===== config.mk =====
export PLATFORM = asap7
export DESIGN_NAME = int_ctl
export DESIGN_NICKNAME = d
export VERILOG_FILES = /design/src/rtl/ctl_pkg.sv /design/src/rtl/pin_sync.sv /design/src/rtl/int_ctl.sv
export SDC_FILE = /design/constraint.sdc
export NUM_CORES = 1
export LEC_CHECK = 0
export BUFFER_PORTS_ARGS = -buffer_cell BUFx3_ASAP7_75t_R
export CORE_MARGIN = 1
export CORE_UTILIZATION = 51
export CORNER = TC
export DETAILED_ROUTE_END_ITERATION = 8
export GPL_TIMING_DRIVEN = 0
export PLACE_DENSITY = 0.75
export SETUP_SLACK_MARGIN = 30.0
export SLEW_MARGIN = 5
export SYNTH_ARGS = -nofsm -noshare
export SYNTH_HDL_FRONTEND = slang
export SYNTH_SLANG_ARGS = --single-unit

===== constraint.sdc =====
# times in ps, capacitances in fF
create_clock -name clk -period 230 [get_ports clk]
set_input_delay 11.5 -clock clk [delete_from_list [all_inputs] [get_ports clk]]
set_output_delay 11.5 -clock clk [all_outputs]
set_load 3 [all_outputs]

===== src/rtl/ctl_pkg.sv =====
// Shared encodings for the 65C02 interrupt/reset sequencer: vector-select codes and sequencer states.
package ctl_pkg;

  localparam logic [1:0] VEC_NONE = 2'b00;
  localparam logic [1:0] VEC_NMI  = 2'b01;
  localparam logic [1:0] VEC_RES  = 2'b10;
  localparam logic [1:0] VEC_IRQ  = 2'b11;

  typedef enum logic [1:0] {
    ST_RST  = 2'd0,
    ST_RUN  = 2'd1,
    ST_WAIT = 2'd2,
    ST_STOP = 2'd3
  } state_e;

  // NMI outranks IRQ whenever both are requesting at an instruction boundary.
  function automatic logic [1:0] irq_vector(input logic nmi_pending);
    return nmi_pending ? VEC_NMI : VEC_IRQ;
  endfunction

endpackage


===== src/rtl/pin_sync.sv =====
// Multi-flop synchroniser for an asynchronous active-low pin; idles high out of reset.
module pin_sync #(
  parameter int STAGES = 2
) (
  input  logic clk,
  input  logic reset,
  input  logic pin,
  output logic pin_s
);

  logic [STAGES-1:0] chain_d;
  logic [STAGES-1:0] chain_q;

  always_comb begin
    chain_d = {chain_q[STAGES-2:0], pin};
  end

  always_ff @(posedge clk) begin
    if (!reset) begin
      chain_q <= '1;
    end else begin
      chain_q <= chain_d;
    end
  end

  assign pin_s = chain_q[STAGES-1];

endmodule


===== src/rtl/int_ctl.sv =====
// Interrupt and reset sequencer: pin synchronisation, NMI edge capture, reset stretch,
// vector selection at instruction boundaries and WAI/STP stalling of the core.
module int_ctl
  import ctl_pkg::*;
#(
  parameter int RST_CYCLES  = 7,
  parameter int SYNC_STAGES = 2
) (
  input  logic       clk,
  input  logic       reset,
  input  logic       irq_n,
  input  logic       nmi_n,
  input  logic       sync,
  input  logic       I,
  input  logic       wai,
  input  logic       stp,
  output logic       core_reset,
  output logic       int_req,
  output logic [1:0] vec_sel,
  output logic       rdy
);

  localparam int              CNT_W    = $clog2(RST_CYCLES + 1);
  localparam logic [CNT_W-1:0] CNT_LAST = CNT_W'(RST_CYCLES - 1);
  localparam logic [CNT_W-1:0] CNT_ONE  = CNT_W'(1);

  logic irq_s;
  logic nmi_s;
  logic nmi_fall;
  logic nmi_clr;

  state_e           state_d, state_q;
  logic [CNT_W-1:0] cnt_d, cnt_q;
  logic             nmi_prev_d, nmi_prev_q;
  logic             nmi_pend_d, nmi_pend_q;
  logic             core_reset_d, core_reset_q;
  logic [1:0]       vec_sel_d, vec_sel_q;
  logic             rdy_d, rdy_q;

  pin_sync #(.STAGES(SYNC_STAGES)) u_irq_sync (
    .clk   (clk),
    .reset (reset),
    .pin   (irq_n),
    .pin_s (irq_s)
  );

  pin_sync #(.STAGES(SYNC_STAGES)) u_nmi_sync (
    .clk   (clk),
    .reset (reset),
    .pin   (nmi_n),
    .pin_s (nmi_s)
  );

  assign nmi_fall = nmi_prev_q & ~nmi_s;

  // I masking happens here; the controller sees an already-qualified request.
  assign int_req = (state_q == ST_RUN) & (nmi_pend_q | (~irq_s & ~I));

  always_comb begin
    state_d      = state_q;
    cnt_d        = cnt_q;
    core_reset_d = core_reset_q;
    vec_sel_d    = vec_sel_q;
    rdy_d        = rdy_q;
    nmi_clr      = 1'b0;
    nmi_prev_d   = nmi_s;

    case (state_q)
      ST_RST: begin
        if (cnt_q == CNT_LAST) begin
          state_d      = ST_RUN;
          core_reset_d = 1'b0;
        end else begin
          cnt_d = cnt_q + CNT_ONE;
        end
      end
      ST_RUN: begin
        if (sync) begin
          vec_sel_d = int_req ? irq_vector(nmi_pend_q) : VEC_NONE;
          nmi_clr   = nmi_pend_q;
        end else begin
          vec_sel_d = vec_sel_q;
        end
        if (stp) begin
          state_d = ST_STOP;
          rdy_d   = 1'b0;
        end else if (wai) begin
          state_d = ST_WAIT;
          rdy_d   = 1'b0;
        end else begin
          state_d = ST_RUN;
        end
      end
      // Wake ignores I: a masked IRQ still resumes the core, it just is not taken.
      ST_WAIT: begin
        if (stp) begin
          state_d = ST_STOP;
        end else if (nmi_pend_q | ~irq_s) begin
          state_d = ST_RUN;
          rdy_d   = 1'b1;
        end else begin
          state_d = ST_WAIT;
        end
      end
      ST_STOP: begin
        state_d = ST_STOP;
      end
      default: begin
        state_d      = ST_RST;
        core_reset_d = 1'b1;
        rdy_d        = 1'b1;
      end
    endcase

    // A fresh edge wins over a same-cycle clear so it is never dropped.
    nmi_pend_d = nmi_fall | (nmi_pend_q & ~nmi_clr);
  end

  always_ff @(posedge clk) begin
    if (!reset) begin
      state_q      <= ST_RST;
      cnt_q        <= '0;
      nmi_prev_q   <= 1'b1;
      nmi_pend_q   <= 1'b0;
      core_reset_q <= 1'b1;
      vec_sel_q    <= VEC_RES;
      rdy_q        <= 1'b1;
    end else begin
      state_q      <= state_d;
      cnt_q        <= cnt_d;
      nmi_prev_q   <= nmi_prev_d;
      nmi_pend_q   <= nmi_pend_d;
      core_reset_q <= core_reset_d;
      vec_sel_q    <= vec_sel_d;
      rdy_q        <= rdy_d;
    end
  end

  assign core_reset = core_reset_q;
  assign vec_sel    = vec_sel_q;
  assign rdy        = rdy_q;

endmodule


==> metrics.txt, run 1 <==
Critical path origin=state_q[0]; clock power share=a little under a quarter; minimum clock period=between 150 and 200 ps; CTS tree=done; Async SR Flop Fraction=0%; crit path kind=flop to flop; Crit Path Max Fanout=4; Max-Cap Viols=0; register area share after synthesis=48.0%; drt initial violations=11; post-synthesis cell type count=23; Post-DP Area=around 11 sq um; Skew-Pair Late Insertion Delay=43 ps; Mapped Area=9.11 sq um; Final Cycle Share=85.4%; most instantiated cells after synthesis=15 x DFFHQNx1, 10 x INVx1, 5 x AO21x1; final hold violation count=0; Worst Hold Slack=2.67 ps; area growth from synthesis to layout=38.7%; PnR worst setup slack=33.5 ps; final net count=102; pin count of the biggest net entering global routing=11; Synth area leader=DFFHQNx1; worst reg-to-reg path cell count=5; Root Driver=BUFx2; via density per instance=around 4.9; maximum vdd drop=4.04 mV; CTS sink count=15; core area=between 15 and 20 sq um; Adder-Cell Fraction of Synth Area=0%; DP Worst Slack=28.7 ps; clk_skew=2.78 ps; Net Sw Frac=26.7%; Residual DRC=0; initial core utilization=54.1%; Internal=0.130 mW; TNS Setup=0 ps; Pwr Density=roughly 14000 mW/mm^2; setup violators final=0; CTS Buf Count=3; M2 WL=52 microns; slew margin rel.=83.7%; ranking of synthesized cells by area=DFFHQNx1 48%, AO21x1 4.8%, INVx1 4.8%; antenna-violating nets left=0; Fill cells=100; area taken by multi-input logic gates=4.26 sq um; share of cells above drive strength 1=51.6%; largest family of logic cells by synthesized area=simple AND/OR/NAND/NOR gates; top cell type's share of synthesized area=48.0%; Rows=15; clk slew on worst S/H paths=26 ps; Req. time, crit path=265 ps; antenna cells=0; unrepaired setup endpoints after global routing=no; die width=6.23 microns; routed wl M3=62 microns; Post-Route WL=about 140 microns; DR pass1 iterations=2; Mapped Avg Cell Area=0.140 sq um; FF+latch count, synth=15; Psw=0.0474 mW; via count=605; XOR/XNOR share of the synthesized area=1.76%; HP Class=input pin to flop; dpl hpwl=92.4 microns; Fmax=between 5 and 6 GHz; H-tree Lvls=1; first-pass GRT wire length=~230 microns; die area=38.8 sq um; Syn Inst Count=65; GPL Wtd Cong=0.483; compound-gate portion of the synthesized area=~17%; status=complete, no violations; synth warn=1; vias in the first global route=579; Max Slew Vio Count=0; Port Buffers=12; Top FF cell, synth=DFFHQNx1; Combinational Power Share=between 20% and 30%; simple-gate share of the synthesized area=a little over a quarter; hold path cells=3; # IOs=13; Die Y=6.23 microns; global-route total usage across every layer=slightly above 5%; startpoint types=flop; Least-Margin Pin Slew=52.0 ps; CP Capture Type=flop; Congestion Overflow GR=0; post-synthesis net count=73; register area=roughly 4.4 sq um; clk buf depth=2; Worst Min Path Start=wai; Pleak=13.4 nW; DR WL M4=15 microns; Seq pwr share=52.8%; Arr. time, crit path=231 ps; Avg WL per Cell=roughly 1.1 microns; post-route design area=12.6 sq um; Worst R2R Start=state_q[0]; count leader, synth=DFFHQNx1
-- registers in the layout, indices dropped and copies added (netlist names) --
signal,cells
cnt_q,3
core_reset,1
nmi_pend_q,1
nmi_prev_q,1
rdy,1
state_q,2
u_irq_sync.chain_q,2
u_nmi_sync.chain_q,2
vec_sel,2
-- worst max-delay path, stage by stage (launching register included) --
cell	delay [ps]
DFFHQNx2	69
BUFx6f	23
NAND2x2	10
OR3x1	32
XOR2x2	36
AND2x4	18
-- routing by layer --
metal	track usage (%)	up-vias	share of wire (%)
M3	9.82	24	46
M4	3.01	10	11
M5	3.21	0	4.4
M1	-	267	-
M6	0	0	0
M7	0	-	0
M2	8.96	304	38
-- area by class of cell --
type                            count  area share [%]
Sequential cell                    15            34.8
Inverter                           11            4.15
Timing Repair Buffer               24            17.5
Buffer                              1           0.577
Multi-Input combinational cell     38            33.7
Clock buffer                        4            2.31
Tap cell                           30            6.92
-- logic make-up (layout without fill, tap and decap cells) --
family,count (synthesis),after routing
xor+xnor,1,1
flops,15,15
compound gates,14,14
simple gates,23,23
buf+inv,12,40
-- final timing paths --
kind / to / slack, ps
hold reg to reg: u_irq_sync.chain_q[1] / 45
setup / recovery: cnt_q[2] / 34
hold / removal: state_q[0] / 3
setup reg to reg: cnt_q[2] / 34
-- power groups by stage --
stage	logic, mW	registers [mW]	clock network [mW]
after global routing	0.0442	0.0940	0.0449
after detailed placement	0.0322	0.0979	0
after CTS	0.0393	0.0934	0.0423
final	0.0424	0.0935	0.0412
after floorplan	0.0260	0.0971	0
after global placement	0.0321	0.0977	0
-- cell usage in the layout, fill, tap and decap left out, types with 3 or more instances in the layout --
master    count
OAI21x1       3
AND2x4        4
OR2x2         3
AO21x1        5
BUFx3        17
NAND2x1       3
OR3x1         3
INVx1        10
DFFHQNx1     13
BUFx2         9
BUFx6f        3
-- through the flow --
stage | std cells | utilization [%] | power [mW]
3_3_place_gp | 107 | 65.5 | 0.130
2_1_floorplan | 65 | - | 0.123
5_1_grt | 123 | 75.1 | 0.183
6_report | 123 | 75.1 | 0.177
3_5_place_dp | 107 | 65.5 | 0.130
4_1_cts | 120 | 72.1 | 0.175
-- what timing repair did --
item / CTS / global route
setup endpoints to repair: 2 / 2
setup buffers: 5 / 3
hold buffers: 4 / 0
pin swaps: 0 / 2
hold endpoints to repair: 4 / 0
resized for setup: 2 / 4
No activity file was read; power rests on OpenSTA's default activity.
==> inputs of run 2 (changes only) <==
--- a/config.mk
+++ b/config.mk
@@ -11,7 +11,7 @@
 export CORNER = TC
 export DETAILED_ROUTE_END_ITERATION = 8
 export GPL_TIMING_DRIVEN = 0
-export PLACE_DENSITY = 0.75
+export PLACE_DENSITY_LB_ADDON = 0.3
 export SETUP_SLACK_MARGIN = 30.0
 export SLEW_MARGIN = 5
 export SYNTH_ARGS = -nofsm -noshare
==> run 2 against run 1 <==
  * Cell count increased by 1.6%
  * Register-to-register slack got worse by 4 ps
  * Combinational power increased by 6.6%
  * Critical path depth unchanged
  * Cell area increased by 2.3%
  * Clock power increased by 39%
  * Largest power group unchanged
  * Highest routed layer unchanged
==> metrics.txt, run 2 (same netlist as run 1, synthesis figures left out) <==
status=complete, no violations; global-route total usage across every layer=5.56%; Max Slew Vio Count=0; crit-path cells=BUFx6f > NAND2x2 > OR3x1 > XOR2x2 > AND2x4; setup violators final=0; DR pass1 iterations=2; maximum vdd drop=4.88 mV; crit path kind=flop to flop; area growth from synthesis to layout=41.9%; Req. time, crit path=roughly 270 ps; worst reg2reg setup slack=30 ps; Least-Margin Pin Slew=52.1 ps; Avg WL per Cell=1.23 microns; die width=roughly 6.2 microns; clk slew on worst S/H paths=28 ps; most frequent cells in the layout=18 x BUFx3, 13 x DFFHQNx1, 10 x INVx1; Pwr Density=about 15000 mW/mm^2; Root Driver=BUFx2; most common cell after layout, fill and taps aside=BUFx3; die area=38.8 sq um; CP Capture Type=flop; clk buf depth=2; via count=about 650; Worst R2R Start=state_q[0]; GPL Wtd Cong=0.460; initial core utilization=54.1%; crit path capture=cnt_q[2]; startpoint types=flop; Congestion Overflow GR=0; via density per instance=5.23; H-tree Lvls=1; RR Endpoint=cnt_q[2]; slew margin rel.=83.7%; unrepaired setup endpoints after global routing=yes; Rows=15; Top reg by flops=cnt_q; Slowest cell on crit path=DFFHQNx2; Skew-Pair Late Insertion Delay=44 ps; Final Cycle Share=87.0%; TNS Setup=0 ps; core area=16.8 sq um; antenna-violating nets left=0; Post-Route WL=roughly 150 microns; share of cells above drive strength 1=~53%; clk_skew=about 3.2 ps; dpl hpwl=105 microns; Die Y=6.23 microns; Arr. time, crit path=236 ps; Worst path depth=5; CTS tree=done; drt initial violations=19; # IOs=13; Fmax=between 4 and 5 GHz; Critical path origin=state_q[0]; Crit Path Max Fanout=4; CTS sink count=15; antenna cells=0; HP Class=input pin to flop; final hold violation count=0; first-pass GRT wire length=249 microns; Port Buffers=12; family with the most delay on the worst path=flip-flops; Residual DRC=0; worst reg-to-reg path cell count=5; worst path bufs/invs=1; max FFs per register=3; final net count=104; pin count of the biggest net entering global routing=11; minimum clock period=200 ps; CP max stage delay=70 ps; vias in the first global route=between 600 and 700; Pleak=13.9 nW; Tot Pwr=between 0.15 and 0.2 mW; Max-Cap Viols=0; CTS Buf Count=3
run 2: area by class of cell:
type	count	area [sq um]
Sequential cell	15	4.40
Multi-Input combinational cell	38	4.26
Fill cell	77	3.91
Timing Repair Buffer	26	2.38
Tap cell	30	0.875
Inverter	11	0.525
Clock buffer	4	0.423
Buffer	1	0.0729
run 2: power by group:
part | switching, mW | internal, mW
registers | 0.00669 | 0.0869
clock network | 0.0258 | 0.0316
logic | 0.0183 | 0.0269
total | 0.0507 | 0.145
run 2: worst min path at each step:
stage                from               endpoint  slack, ps  cells past startpoint
global placement    irq_n  u_irq_sync.chain_q[0]         36                      2
detailed placement  nmi_n  u_nmi_sync.chain_q[0]         37                      2
global route          wai             state_q[0]        0.2                      3
finish                wai             state_q[0]          2                      3
CTS                 nmi_n  u_nmi_sync.chain_q[0]          2                      3
floorplan           reset               cnt_q[0]         21                      2
run 2: worst min-delay path: cells and delay by family:
family	cells	cell delay (ps)
AOI/OAI and AO/OA	2	39
buffers and inverters	1	14
run 2: what timing repair did:
action / in CTS / in global routing
endpoints found under the hold margin: 4 / 1
endpoints found under the setup margin: 2 / 3
gates cloned: 0 / 0
pin swaps: 1 / 4
hold buffers: 4 / 1
setup buffers: 4 / 5
gates resized for setup: 4 / 2
run 2: stage by stage:
| step | utilization, % | instance area (sq um) | hold slack (ps) | cells | setup WS, ps |
|---|---|---|---|---|---|
| finish | 76.8 | 12.9 | 2.49 | 125 | 29.9 |
| global placement | 65.5 | 11.0 | 36.5 | 107 | 28.4 |
| global route | 76.8 | 12.9 | 0.248 | 125 | 27.2 |
| floorplan | - | 9.11 | 21.4 | 65 | 34.2 |
| CTS | 73.1 | 12.3 | 1.87 | 119 | 31.2 |
| detailed placement | 65.5 | 11.0 | 36.9 | 107 | 28.3 |
run 2: metal layers:
layer | routed length [microns] | share of wire, % | track usage, %
M7 | 0 | 0 | 0
M6 | 0 | 0 | 0
M4 | 11 | 7.1 | 2.55
M3 | 80 | 52 | 12.2
M5 | 4 | 2.6 | 2.73
M2 | 57 | 37 | 9.57
